===== config.mk =====
export PLATFORM = asap7
export DESIGN_NAME = truth_table_sequencer
export DESIGN_NICKNAME = d
export VERILOG_FILES = /design/src/rtl/truth_table_sequencer_pkg.sv /design/src/rtl/truth_table_sequencer_settle_timer.sv /design/src/rtl/truth_table_sequencer.sv
export SDC_FILE = /design/constraint.sdc
export NUM_CORES = 1
export LEC_CHECK = 0
export ABC_CLOCK_PERIOD_IN_PS = 350
export BUFFER_PORTS_ARGS = -buffer_cell BUFx2_ASAP7_75t_R
export CORE_ASPECT_RATIO = 1.4
export CORE_MARGIN = 1
export CORE_UTILIZATION = 50
export CORNER = TC
export CTS_BUF_LIST = BUFx4_ASAP7_75t_R BUFx8_ASAP7_75t_R BUFx16f_ASAP7_75t_R
export CTS_CLUSTER_SIZE = 25
export DETAILED_ROUTE_END_ITERATION = 6
export PLACE_DENSITY = 0.72
export SKIP_CTS_REPAIR_TIMING = 1
export SLEW_MARGIN = 20
export SYNTH_ARGS = -nofsm -noshare
export SYNTH_HDL_FRONTEND = slang
export SYNTH_HIERARCHICAL = 1
export SYNTH_MINIMUM_KEEP_SIZE = 0
export SYNTH_SLANG_ARGS = --single-unit

===== constraint.sdc =====
# times in ps, capacitances in fF
create_clock -name clk -period 350 [get_ports clk]
set_input_delay 35 -clock clk [delete_from_list [all_inputs] [get_ports clk]]
set_output_delay 35 -clock clk [all_outputs]
set_load 5 [all_outputs]

===== src/rtl/truth_table_sequencer_pkg.sv =====
// Shared types and sizes for the truth-table sequencer: the FSM state
// encoding and the vector/table geometry of a 3-input logic function.
package truth_table_sequencer_pkg;

   localparam int NUM_VECTORS = 8;
   localparam int VEC_W       = 3;
   localparam int TABLE_W     = 8;
   localparam int CNT_W       = 8;

   typedef enum logic [1:0] {
      ST_IDLE,
      ST_SETTLE,
      ST_SAMPLE,
      ST_DONE
   } state_t;

endpackage


===== src/rtl/truth_table_sequencer_settle_timer.sv =====
// Settle countdown: load captures a start value, then the count falls by
// one per cycle and parks at zero; zero flags the end of the settle window.
module settle_timer
   import truth_table_sequencer_pkg::*;
(
   input  logic             clk,
   input  logic             reset,
   input  logic             load,
   input  logic [CNT_W-1:0] value,
   output logic             zero
);

   logic [CNT_W-1:0] count;

   always_ff @(posedge clk) begin
      if (reset) begin
         count <= '0;
      end else if (load) begin
         count <= value;
      end else if (count != '0) begin
         count <= count - 1'b1;
      end
   end

   assign zero = (count == '0);

endmodule


===== src/rtl/truth_table_sequencer.sv =====
// Sweeps a 3-input combinational function through inputs 000..111, waits
// SETTLE_CYCLES per vector, and assembles the 8-bit truth table (MSB = 000).
module truth_table_sequencer
   import truth_table_sequencer_pkg::*;
#(
   parameter int SETTLE_CYCLES = 4
)
(
   input  logic               clk,
   input  logic               reset,
   input  logic               start,
   input  logic [TABLE_W-1:0] expected,
   output logic [VEC_W-1:0]   dut_in,
   input  logic               dut_out,
   output logic               busy,
   output logic               done,
   output logic [TABLE_W-1:0] table_out,
   output logic               match,
   output state_t             dbg_state
);

   localparam logic [CNT_W-1:0] RELOAD   = CNT_W'(SETTLE_CYCLES - 1);
   localparam logic [VEC_W-1:0] LAST_IDX = VEC_W'(NUM_VECTORS - 1);
   localparam logic [VEC_W-1:0] MSB_IDX  = VEC_W'(TABLE_W - 1);

   state_t             state, state_n;
   logic [VEC_W-1:0]   idx, idx_n;
   logic [TABLE_W-1:0] exp_q, exp_n;
   logic [TABLE_W-1:0] table_n;
   logic               match_n, busy_n, done_n;
   logic               load, zero;

   settle_timer u_settle_timer (
      .clk   (clk),
      .reset (reset),
      .load  (load),
      .value (RELOAD),
      .zero  (zero)
   );

   // Handshake: start is accepted only on an IDLE edge; busy rises on that
   // edge and falls on the edge entering DONE, where done pulses for one cycle.
   always_comb begin
      state_n = state;
      idx_n   = idx;
      exp_n   = exp_q;
      table_n = table_out;
      match_n = match;
      busy_n  = busy;
      done_n  = 1'b0;
      load    = 1'b0;
      case (state)
         ST_IDLE: begin
            if (start) begin
               idx_n   = '0;
               table_n = '0;
               match_n = 1'b0;
               exp_n   = expected;
               busy_n  = 1'b1;
               load    = 1'b1;
               state_n = ST_SETTLE;
            end
         end
         ST_SETTLE: begin
            if (zero) state_n = ST_SAMPLE;
         end
         ST_SAMPLE: begin
            table_n[MSB_IDX - idx] = dut_out;
            if (idx == LAST_IDX) begin
               // Match is resolved with the final bit so it is valid alongside done.
               match_n = (table_n == exp_q);
               done_n  = 1'b1;
               busy_n  = 1'b0;
               state_n = ST_DONE;
            end else begin
               idx_n   = idx + 1'b1;
               load    = 1'b1;
               state_n = ST_SETTLE;
            end
         end
         ST_DONE: begin
            state_n = ST_IDLE;
         end
         default: begin
            state_n = ST_IDLE;
         end
      endcase
   end

   always_ff @(posedge clk) begin
      if (reset) begin
         state     <= ST_IDLE;
         idx       <= '0;
         exp_q     <= '0;
         table_out <= '0;
         match     <= 1'b0;
         busy      <= 1'b0;
         done      <= 1'b0;
      end else begin
         state     <= state_n;
         idx       <= idx_n;
         exp_q     <= exp_n;
         table_out <= table_n;
         match     <= match_n;
         busy      <= busy_n;
         done      <= done_n;
      end
   end

   assign dut_in    = idx;
   assign dbg_state = state;

endmodule

Word level (Yosys, flattened, before mapping)
Cells that the tools add are included.
{ "classes": {"add_sub_neg": 3, "n_mul": 0, "n_div": 0, "order_cmp": 2, "eq_ne": 9, "shifts": 0, "muxes": 24, "bitwise_logic": 1, "reduce_logical": 13} }
{ "ops": {"columns": ["cell", "count"], "rows": [
  ["8-bit one-hot mux with 2 select lines", 1],
  ["2-bit 2-to-1 mux", 5],
  ["8-bit bitwise mux", 1],
  ["8-bit equality test", 1],
  ["8-bit logical NOT", 1],
  ["1-bit 2-to-1 mux", 8],
  ["8-bit 2-to-1 mux", 1],
  ["2-bit one-hot mux with 4 select lines", 1],
  ["8-bit nonzero test", 1],
  ["8-bit by 1-bit subtractor with 8-bit output, second input constant", 1],
  ["3-bit 2-to-1 mux", 2],
  ["2-bit != test, second input constant", 3],
  ["1-bit one-hot mux with 2 select lines", 3],
  ["3-bit one-hot mux with 2 select lines", 1],
  ["2-bit AND reduction", 3],
  ["3-bit AND reduction", 2],
  ["2-bit equality test, second input constant", 2],
  ["3-bit by 4-bit less-than comparator with 1-bit output, second input constant", 1],
  ["2-bit nonzero test", 2],
  ["2-bit OR reduction", 2],
  ["3-bit by 1-bit adder with 3-bit output, second input constant", 1],
  ["1-bit demux with 3-bit select", 1],
  ["3-bit equality test, second input constant", 1],
  ["3-bit by 1-bit greater-or-equal comparator with 1-bit output, second input constant", 1],
  ["other kinds (6)", 6]
]} }
{ "word_totals": {"reg_bits": 32, "latch_bits": 0, "ram_bits": 0, "mem_bits_ro": 0, "in_bits": 12, "wordCells": 61, "memories": 0} }

Longest topological paths before layout
Gate-level depths: netlist of the first run.
{ "depth": {"word_depth": 9, "ltp_mapped": 9, "ltp_nobuf": 6} }

Hierarchy
Netlist of the first run, hierarchy kept.
{ "by_module_without_submodules": {"columns": ["mod", "instances", "cells_per_inst", "area_each_um2"], "rows": [
  ["truth_table_sequencer", 1, 165, 21.418],
  ["settle_timer", 1, 51, 6.984]
]} }

Worst setup path after synthesis of the first run
Ideal clock, no wire load.
{ "synth_path": {"path_type": "register to register", "startpoint": "register state[1], in the netlist dbg_state[1]", "endpoint": "register u_settle_timer.count[7]", "setup_time_ps": 21.3, "arrival_ps": 274.4, "required_time_ps": 328.7, "slack_ps": 54.3, "stages_incl_launch_ff": 9, "n_path_buf": 3, "period_less_slack_ps": 295.7, "cell_sequence": "DFFHQNx1 INVx2 OR3x1 BUFx3 BUFx2 OAI21x1 BUFx5 OR3x1 OAI22x1"} }
{ "synth_via": {"elab_chain_len": 3, "word_cells_on_any_way": 4, "classes_between": "eq/ne: 1; mux: 1; reduce/logical: 2"} }
{ "synth_lines": {"columns": ["element", "line", "text"], "rows": [
  ["start: declaration", "truth_table_sequencer.sv:26", "state_t state, state_n;"],
  ["start signal: assignment", "truth_table_sequencer.sv:100", "state <= state_n;"],
  ["2-bit equality test / 2-bit logical NOT (equally long branches)", "truth_table_sequencer.sv:52", "case (state)"],
  ["1-bit one-hot mux with 2 select lines *", "truth_table_sequencer.sv:52", null],
  ["via load", "truth_table_sequencer.sv:31", "logic load, zero;"],
  ["2-bit OR reduction (no source line) *", null, null],
  ["end signal: assignment", "truth_table_sequencer_settle_timer.sv:19", "count <= value;"],
  ["end signal: assignment", "truth_table_sequencer_settle_timer.sv:21", "count <= count - 1'b1;"],
  ["end: declaration", "truth_table_sequencer_settle_timer.sv:13", "logic [CNT_W-1:0] count;"]
]} }
Mark *: on every way through the listed nets, which the timed path passes. The rest lies on a longest branch.
A chain may end at the register's enable or synchronous reset.

Final worst setup path of the first run
{ "layout_path": {"startpoint": "register idx[2], in the netlist dut_in[2]", "endpoint": "register u_settle_timer.count[6]"} }
{ "layout_via": {"elab_chain_len": 4} }
{ "layout_lines": {"columns": ["element", "line", "text"], "rows": [
  ["start: declaration", "truth_table_sequencer.sv:27", "logic [VEC_W-1:0] idx, idx_n;"],
  ["start signal: assignment", "truth_table_sequencer.sv:101", "idx <= idx_n;"],
  ["3-bit equality test", "truth_table_sequencer.sv:69", "if (idx == LAST_IDX) begin"],
  ["1-bit 2-to-1 mux", "truth_table_sequencer.sv:69", null],
  ["1-bit one-hot mux with 2 select lines", "truth_table_sequencer.sv:52", null],
  ["via load", "truth_table_sequencer.sv:31", null],
  ["2-bit OR reduction (no source line)", null, null]
]} }
The timed path passes the listed nets, and every way through them passes these cells.

==> results.txt, run 1 <==
CTS tree -> built
max-slew headroom at the worst pin -> 58.8%
FF-to-FF Start -> dut_in[2]
Seq/Total Area, Yosys -> 32.9%
R2R cell count -> 5
count of filler cells inserted in the layout -> 313
final cycle utilization of the critical path -> 83.4%
category of the worst setup path capture point -> flop
fraction of synthesized cell area taken by the top area cell type -> 32.9%
worst setup path class -> reg2reg
# Max-Cap Violations -> 0
largest net degree at the start of global routing -> 20
Max Clock Freq -> 3.42 GHz
overall track demand over capacity in global routing -> 7.26%
port buffer count -> 27
sum of negative setup slack -> 0 ps
drt via density -> 6.24
chip height -> 10.9 um
count of pins over their slew limit -> 0
Yosys reg bits -> 32
data arrival at the endpoint of the critical path -> 343 ps
total global routing overflow -> 0
sink count of the clock tree -> 32
worst slew pin tran -> 132 ps
Antenna Cells -> 0
clock-pin slew on the worst setup and hold paths -> 21 ps
M4 WL -> 37 um
Syn. warnings -> 33
destination of the worst hold path -> table_out[6]
later-pin clock latency in the skew report -> 55 ps
post-synthesis cell area -> 28.4 sq um
wire length of the first global-routing pass -> 830 um
H-tree levels -> 2
Gate Count Post-Synth -> 216
biggest fanout along the worst timing path -> 13
Post-Layout Inst Area -> 32.0 sq um
via count -> 1952
final hold viol count -> 0
number of nets still failing antenna checks after routing -> 0
final routed wirelength across all metal layers -> 506 um
RSZ-0062 raised after global routing -> false
number of cells traversed by the worst hold path -> 2
setup slack of the worst register-to-register path -> 58 ps
worst-case vdd ir drop -> 2.02 mV
total setup violations reported at the end of the flow -> 0
final clock skew -> 3.23 ps
average instance area after synthesis -> 0.131 sq um
power density over the cells -> 9420 mW/mm^2
starting density of the core -> 52.0%
routability congestion estimate -> 0.532
post-detail-place hpwl -> 388 um
Tightest Hold Check Type -> in2reg
layout cell share with drive strength beyond 1 -> 45.8%
DR pass1 iterations -> 2
top cells by area in the synthesized netlist -> DFFHQNx1_ASAP7_75t_R 33%, OA21x2_ASAP7_75t_R 6.5%, OA211x2_ASAP7_75t_R 4.9%
I/O pin total -> 28
cell at the root of the clock tree -> BUFx4_ASAP7_75t_R
Post-route DRC -> 0
# nets final -> 260
M3 layer wire length in the routed design -> 272 um
via count of the first global-routing pass -> 1895
reported leakage power -> 28.2 nW
cts bufs inserted -> 5
required time at the endpoint of the critical path -> 401 ps
core region area -> 54.6 sq um
relative area change from synthesis to final layout -> 12.6%
CTS Buffer Depth -> 2
count of unique library cells instantiated by Yosys -> 40
fin crit period -> 292 ps
Routed wire per std cell -> 1.62 um
Worst setup SP type -> flop
result of the run -> complete, no violations
number of DRC violations after detailed-routing iteration 0 -> 45
die outline width -> 8.37 um
cell type contributing the most total cell area after synthesis -> DFFHQNx1_ASAP7_75t_R
DP Area -> 31.2 sq um
floorplan die area -> 91.4 sq um
Core Rows -> 32
wl on M2 -> 173 um
hold wc startpoint -> reset
capture point of the worst reg-to-reg path -> u_settle_timer/count[6]
## layout by cell type, fill, tap and decap left out, drive strengths merged, types with 4 or more instances in the layout
cell type,n
DFFHQN,32
XNOR2,5
AOI21,6
INV,29
OA211,12
AO32,5
NAND2,13
AND2,13
OAI21,6
AND3,12
OR2,4
BUF,37
NOR2,11
OR3,9
OA21,18
AND4,10
TIELO,6
## state kept, by name, indices dropped and copies added, names as in the netlist
register              count
dut_in                    3
u_settle_timer/count      8
match                     1
dbg_state                 2
exp_q                     8
table_out                 8
busy                      1
done                      1
## cell type report
type                    count  area, sq um  area share [%]
well taps                  64         1.87            5.83
multi-input cells         143         16.1            50.3
clock buffers               6        0.612            1.91
repair buffers             31         2.32            7.25
tie cells                   8        0.350            1.09
flip-flops and latches     32         9.33            29.2
clock inverters             2        0.131           0.410
inverters                  27         1.28            4.01
## cell usage after synthesis
master / n
AND2x2_ASAP7_75t_R: 12
AND2x4_ASAP7_75t_R: 1
AND3x1_ASAP7_75t_R: 10
AND3x2_ASAP7_75t_R: 1
AND3x4_ASAP7_75t_R: 1
AND4x1_ASAP7_75t_R: 8
AND4x2_ASAP7_75t_R: 2
AO21x1_ASAP7_75t_R: 2
AO31x2_ASAP7_75t_R: 2
AO32x1_ASAP7_75t_R: 4
AO32x2_ASAP7_75t_R: 1
AOI211x1_ASAP7_75t_R: 3
AOI21x1_ASAP7_75t_R: 6
BUFx12f_ASAP7_75t_R: 2
BUFx2_ASAP7_75t_R: 4
BUFx3_ASAP7_75t_R: 1
BUFx5_ASAP7_75t_R: 1
BUFx6f_ASAP7_75t_R: 4
DFFHQNx1_ASAP7_75t_R: 32
INVx1_ASAP7_75t_R: 22
INVx2_ASAP7_75t_R: 4
INVx4_ASAP7_75t_R: 1
NAND2x1_ASAP7_75t_R: 12
NAND2x2_ASAP7_75t_R: 1
NOR2x1_ASAP7_75t_R: 9
NOR2x2_ASAP7_75t_R: 2
NOR3x2_ASAP7_75t_R: 1
OA211x2_ASAP7_75t_R: 12
OA21x2_ASAP7_75t_R: 18
OA31x2_ASAP7_75t_R: 3
OA33x2_ASAP7_75t_R: 2
OAI21x1_ASAP7_75t_R: 6
OAI22x1_ASAP7_75t_R: 2
OR2x2_ASAP7_75t_R: 4
OR3x1_ASAP7_75t_R: 9
OR4x1_ASAP7_75t_R: 2
TIEHIx1_ASAP7_75t_R: 1
TIELOx1_ASAP7_75t_R: 1
XNOR2x2_ASAP7_75t_R: 5
XOR2x2_ASAP7_75t_R: 2
## per-stage QoR
step | hold WS [ps] | worst slack, ps | utilization (%) | total power, mW | cells
floorplan | 29.7 | 54.3 | - | 0.230 | 222
global placement | 66.2 | 66.5 | 57.2 | 0.234 | 305
detailed placement | 67.3 | 63.0 | 57.2 | 0.235 | 305
CTS | 5.61 | 60.3 | 58.6 | 0.303 | 313
global route | 5.53 | 46.3 | 58.6 | 0.311 | 313
finish | 6.20 | 58.0 | 58.6 | 0.301 | 313
## power breakdown
| group | internal, mW | switching, mW | total [mW] |
|---|---|---|---|
| clock network | 0.0327 | 0.0388 | 0.0715 |
| registers | 0.126 | 0.0144 | 0.140 |
| logic | 0.0459 | 0.0438 | 0.0896 |
## worst max path at each step
stage / startpoint / end / slack [ps] / cells after the start
4_1_cts: dut_in[2] / u_settle_timer/count[6] / 60 / 5
6_report: dut_in[2] / u_settle_timer/count[6] / 58 / 5
3_3_place_gp: dut_in[0] / match / 67 / 5
5_1_grt: dut_in[2] / u_settle_timer/count[6] / 46 / 5
2_1_floorplan: dbg_state[1] / u_settle_timer/count[7] / 54 / 8
3_5_place_dp: dut_in[2] / u_settle_timer/count[6] / 63 / 5
## critical path, cell delays in order (launching register included)
cell and delay, ps:
DFFHQNx1_ASAP7_75t_R 106, NOR3x2_ASAP7_75t_R 41, OAI21x1_ASAP7_75t_R 60, INVx1_ASAP7_75t_R 25, OA21x2_ASAP7_75t_R 29, OA31x2_ASAP7_75t_R 26
## logic make-up (layout without fill, tap and decap cells)
| group | count (synthesis) | count (layout) | synth area share [%] |
|---|---|---|---|
| AND/OR/NAND/NOR | 75 | 75 | 25.8 |
| AO/OA/AOI/OAI | 61 | 61 | 26.9 |
| XOR/XNOR | 7 | 7 | 3.95 |
| other | 2 | 8 | 0.308 |
| flip-flops | 32 | 32 | 32.9 |
| buffers and inverters | 39 | 66 | 10.2 |
## routing by layer
metal  track usage (%)  vias up  part of all wire [%]
M7                   0        -                     0
M6                   0        0                     0
M5                3.26        0                   4.2
M4                2.52       21                   7.3
M3                15.9       88                    54
M2                13.6     1037                    34
M1                   -      806                     -
Power figures use the tool's default switching activity.
==> run 2, diff against run 1 <==
Settings changed: ABC_AREA set to 1, ABC_CLOCK_PERIOD_IN_PS 350 to 240, PLACE_DENSITY 0.72 to 0.74.
Clock period 350 ps to 240 ps, I/O delays scaled along.
==> run 2 against run 1 <==
Compared with the run above: the flow now finishes with violations (setup timing); wire length is 19% higher; setup slack worse by 70 ps; sequential power is 52% higher; first-iteration DRC count is 56% lower; clock power is 66% higher; non-clock buffer count is 34 higher; utilization is 5.2 points higher; flip-flop and latch count stayed put; via count is 18% higher; worst hold slack better by 0.99 ps; die area is 7.4% higher; count of clock-buffer cells in the layout is 2 higher.
==> results.txt, run 2 <==
largest net degree at the start of global routing -> 19
overall track demand over capacity in global routing -> 7.98%
number of nets still failing antenna checks after routing -> 0
CTS Buffer Depth -> 2
worst slew pin tran -> 120 ps
power density over the cells -> 15900 mW/mm^2
Tightest Hold Check Type -> in2reg
total global routing overflow -> 0
leading cell type in the layout, fill and taps excluded -> BUFx2_ASAP7_75t_R
ranking of synthesized cells by instance count -> 32 x DFFHQNx1_ASAP7_75t_R, 30 x INVx1_ASAP7_75t_R, 22 x NAND2x1_ASAP7_75t_R
top cells by area in the synthesized netlist -> DFFHQNx1_ASAP7_75t_R 30%, AOI21x1_ASAP7_75t_R 6.4%, OA21x2_ASAP7_75t_R 6.2%
post-synthesis cell area -> 31.1 sq um
CTS tree -> built
smallest setup slack after layout -> -11.7 ps
wl on M2 -> 190 um
count of unique library cells instantiated by Yosys -> 36
power share of the sequential group -> 34.8%
final routed wirelength across all metal layers -> 604 um
routability congestion estimate -> 0.552
# nets final -> 333
most frequent cell after synthesis -> DFFHQNx1_ASAP7_75t_R
chip height -> 11.3 um
count of pins over their slew limit -> 0
Seq/Total Area, Yosys -> 30.0%
area of all sequential standard cells -> 9.33 sq um
I/O pin total -> 28
max-slew headroom at the worst pin -> 62.5%
asr flop ratio synth -> 0%
category of the worst setup path capture point -> flop
later-pin clock latency in the skew report -> 55 ps
count of filler cells inserted in the layout -> 350
sink count of the clock tree -> 32
core region area -> 60.5 sq um
port buffer count -> 27
Routed wire per std cell -> 1.55 um
registers with the most flip-flops -> exp_q x8, table_out x8, u_settle_timer/count x8
via count of the first global-routing pass -> 2306
post-route total power -> 0.613 mW
via count -> 2305
DR pass1 iterations -> 2
top flip-flop cell by instance count after synthesis -> DFFHQNx1_ASAP7_75t_R
fraction of synthesized cell area taken by the top area cell type -> 30.0%
die outline width -> 8.66 um
layout cell share with drive strength beyond 1 -> 43.8%
Antenna Cells -> 0
biggest fanout along the worst timing path -> 7
Max Clock Freq -> 3.97 GHz
data arrival at the endpoint of the critical path -> 299 ps
drt via density -> 5.91
internal portion of total power -> 0.387 mW
Clock Power Share -> 19.4%
number of DRC violations after detailed-routing iteration 0 -> 20
worst-case vdd ir drop -> 3.53 mV
total area of multi-input combinational cells -> 18.6 sq um
# Max-Cap Violations -> 0
cts bufs inserted -> 5
M3 layer wire length in the routed design -> 357 um
Post-route DRC -> 0
clock-pin slew on the worst setup and hold paths -> 20 ps
cell type contributing the most total cell area after synthesis -> DFFHQNx1_ASAP7_75t_R
Core Rows -> 34
Worst setup SP type -> flop
Syn. warnings -> 33
wire length of the first global-routing pass -> 983 um
result of the run -> complete, but fails checks
final cycle utilization of the critical path -> 105%
total setup violations reported at the end of the flow -> 7
H-tree levels -> 2
RSZ-0062 raised after global routing -> true
Sw Ratio -> 36.9%
combinational power share -> 45.8%
average instance area after synthesis -> 0.122 sq um
final hold viol count -> 0
relative area change from synthesis to final layout -> 24.1%
M4 WL -> 34 um
required time at the endpoint of the critical path -> 288 ps
final clock skew -> 3.09 ps
fin crit period -> 252 ps
worst-case hold slack -> 7.19 ps
floorplan die area -> 98.1 sq um
reported leakage power -> 36.5 nW
starting density of the core -> 51.4%
top library cells by usage in the layout, fill and taps aside -> 35 x BUFx2_ASAP7_75t_R, 32 x DFFHQNx1_ASAP7_75t_R, 30 x INVx1_ASAP7_75t_R
post-detail-place hpwl -> 484 um
worst setup path class -> reg2reg
Yosys reg bits -> 32
violated checks -> setup timing
power dissipated by switching net loads -> 0.226 mW
Gate Count Post-Synth -> 255
cell at the root of the clock tree -> BUFx4_ASAP7_75t_R
==> run 2: layout make-up <==
class,instances,share of cell area [%]
multi-input combinational,170,48.1
sequential,32,24.2
timing repair buffer,65,14.2
inverter,39,5.18
tap,68,5.14
clock buffer,8,2.31
tie,8,0.907
==> run 2: cell families after synthesis <==
group	synth area share (%)
xor gates and xnor gates	1.55
other	0.281
DFF	30.0
buffers and inverters	10.4
and+or+nand+nor	31.2
AOI/OAI and AO/OA	26.5
==> run 2: critical path, cell delays in order (launching register included) <==
cell and delay (ps):
DFFHQNx1_ASAP7_75t_R 60, BUFx3_ASAP7_75t_R 26, NOR2x2_ASAP7_75t_R 12, AND2x4_ASAP7_75t_R 21, INVx2_ASAP7_75t_R 7, AO21x2_ASAP7_75t_R 37, INVx6_ASAP7_75t_R 17, AND4x2_ASAP7_75t_R 47
NOR3x1_ASAP7_75t_R 16
==> run 2: path summary, 6_finish.rpt <==
path / start / endpoint / slack (ps) / depth (start not counted)
worst min-delay path: reset / dbg_state[0] / 7 / 3
worst min register to register: match / match / 67 / 2
worst max register to register: dut_in[0] / u_settle_timer/count[3] / -12 / 8
worst max-delay path: dut_in[0] / u_settle_timer/count[3] / -12 / 8
==> run 2: power groups by stage <==
stage,clock [mW],sequential (mW),combinational (mW)
3_5_place_dp,0,0.220,0.276
2_1_floorplan,0,0.220,0.223
3_3_place_gp,0,0.220,0.274
5_1_grt,0.126,0.215,0.293
6_report,0.119,0.213,0.280
4_1_cts,0.121,0.214,0.277
==> run 2: metrics by stage <==
step / area (sq um) / setup slack, ps / cells / utilization (%) / TNS, ps
floorplan: 31.4 / -26.7 / 261 / - / -175
global route: 38.6 / -18.8 / 390 / 63.8 / -124
finish: 38.6 / -11.7 / 390 / 63.8 / -65.2
detailed placement: 36.8 / -11.0 / 372 / 60.8 / -54.6
CTS: 37.7 / -12.6 / 380 / 62.3 / -71.3
global placement: 36.8 / -7.93 / 372 / 60.8 / -31.6
==> run 2: layer usage <==
layer,up-vias,global-route usage [%],share of wire (%)
M7,-,0,0
M6,0,0,0
M5,0,2.76,3.3
M4,22,1.95,5.6
M3,92,20.1,59
M2,1236,13.3,31
M1,955,-,-
==> run 3, diff against run 2 <==
Settings changed: ABC_AREA 1 to 0, PLACE_DENSITY 0.74 to 0.75.
==> run 3 against run 2 <==
Compared with the run above: clock power is 13% lower; sequential share of layout area rose by 2.4 points; final area decreased by 8.8%; the flow now finishes without violations; die area decreased by 6.9%; via count fell by 8.2%; critical path depth decreased by 3; first-iteration DRC count grew to 2.9 times the previous value; sequential power shrank 8%; total power decreased by 25%; count of clock-buffer cells in the layout shrank 2; setup slack improved by 15 ps; worst hold slack better by 4.0 ps.
==> results.txt, run 3 (synthesis results as in run 1) <==
CTS Buffer Depth -> 2
top library cells by usage in the layout, fill and taps aside -> 34 x BUFx2_ASAP7_75t_R, 31 x DFFHQNx1_ASAP7_75t_R, 24 x BUFx3_ASAP7_75t_R
clock-pin slew on the worst setup and hold paths -> 20 ps
number of DRC violations after detailed-routing iteration 0 -> 57
worst slew pin tran -> 50.8 ps
M3 layer wire length in the routed design -> 309 um
worst setup path class -> reg2reg
starting density of the core -> 52.0%
number of cells traversed by the worst hold path -> 3
R2R cell count -> 5
relative area change from synthesis to final layout -> 23.8%
category of the worst setup path capture point -> flop
later-pin clock latency in the skew report -> 55 ps
H-tree levels -> 2
reported leakage power -> 34.2 nW
sum of negative setup slack -> 0 ps
Antenna Cells -> 0
overall track demand over capacity in global routing -> 7.71%
total setup violations reported at the end of the flow -> 0
CTS tree -> built
final clock skew -> 3.43 ps
post-detail-place hpwl -> 418 um
Worst setup SP type -> flop
result of the run -> complete, no violations
worst-case hold slack -> 11.1 ps
DP Area -> 33.5 sq um
final cycle utilization of the critical path -> 98.8%
fin crit period -> 237 ps
# nets final -> 292
# Max-Cap Violations -> 0
Tightest Hold Check Type -> in2reg
worst-case vdd ir drop -> 2.75 mV
Post-route DRC -> 0
Final Instance Count excl. Fillers -> 345
data arrival at the endpoint of the critical path -> 290 ps
routability congestion estimate -> 0.517
port buffer count -> 27
M4 WL -> 34 um
power density over the cells -> 13200 mW/mm^2
Post-Layout Inst Area -> 35.2 sq um
number of placed instances, taps included -> 326
total global routing overflow -> 0
drt via density -> 6.13
final routed wirelength across all metal layers -> 542 um
I/O pin total -> 28
number of nets still failing antenna checks after routing -> 0
chip height -> 10.9 um
final hold viol count -> 0
via count -> 2115
DR pass1 iterations -> 2
cell at the root of the clock tree -> BUFx4_ASAP7_75t_R
cts bufs inserted -> 5
die outline width -> 8.37 um
RSZ-0062 raised after global routing -> true
Core Rows -> 32
wire length of the first global-routing pass -> 883 um
required time at the endpoint of the critical path -> 293 ps
floorplan die area -> 91.4 sq um
via count of the first global-routing pass -> 1960
leading cell type in the layout, fill and taps excluded -> BUFx2_ASAP7_75t_R
core region area -> 54.6 sq um
largest net degree at the start of global routing -> 20
sink count of the clock tree -> 32
layout cell share with drive strength beyond 1 -> 52.7%
registers with the most flip-flops -> exp_q x8, table_out x8, u_settle_timer/count x8
biggest fanout along the worst timing path -> 8
utilization after layout -> 64.4%
wl on M2 -> 180 um
count of pins over their slew limit -> 0
max-slew headroom at the worst pin -> 84.1%
Max Clock Freq -> 4.22 GHz
Routed wire per std cell -> 1.57 um
==> run 3: metrics by stage <==
step | power, mW | worst slack (ps)
2_1_floorplan | 0.340 | -24.5
6_report | 0.463 | 2.87
3_5_place_dp | 0.363 | 1.43
4_1_cts | 0.461 | 3.07
3_3_place_gp | 0.362 | 3.10
5_1_grt | 0.478 | -0.657
==> run 3: path summary, 6_finish.rpt <==
check	slack, ps	to	start
worst min-delay path	11	table_out[6]	reset
worst max register to register	3	match	dut_in[0]
worst min register to register	71	busy	busy
worst max-delay path	3	match	dut_in[0]
==> run 3: power breakdown <==
part	total (mW)	internal [mW]	switching [mW]
sequential	0.197	0.184	0.0138
clock	0.103	0.0476	0.0556
combinational	0.162	0.0849	0.0770
==> run 3: critical path, stage by stage (launching register included) <==
cell,delay (ps)
DFFHQNx2_ASAP7_75t_R,75
BUFx6f_ASAP7_75t_R,31
OA31x2_ASAP7_75t_R,30
OA33x2_ASAP7_75t_R,41
OA211x2_ASAP7_75t_R,37
AO31x2_ASAP7_75t_R,20
==> run 3: layout make-up <==
type,count,area (sq um)
inverters,27,1.34
repair buffers,63,5.31
tie cells,8,0.350
multi-input cells,143,16.2
fillers,296,19.4
clock buffers,6,0.612
flip-flops and latches,32,9.35
well taps,64,1.87
clock inverters,2,0.131
==> run 3: metal layers <==
| metal | share of wire [%] | GRT usage [%] | up-vias |
|---|---|---|---|
| M7 | 0 | 0 | - |
| M6 | 0 | 0 | 0 |
| M5 | 3.3 | 2.98 | 0 |
| M4 | 6.3 | 2.42 | 23 |
| M3 | 57 | 17.4 | 83 |
| M2 | 33 | 14.3 | 1139 |
| M1 | - | - | 870 |
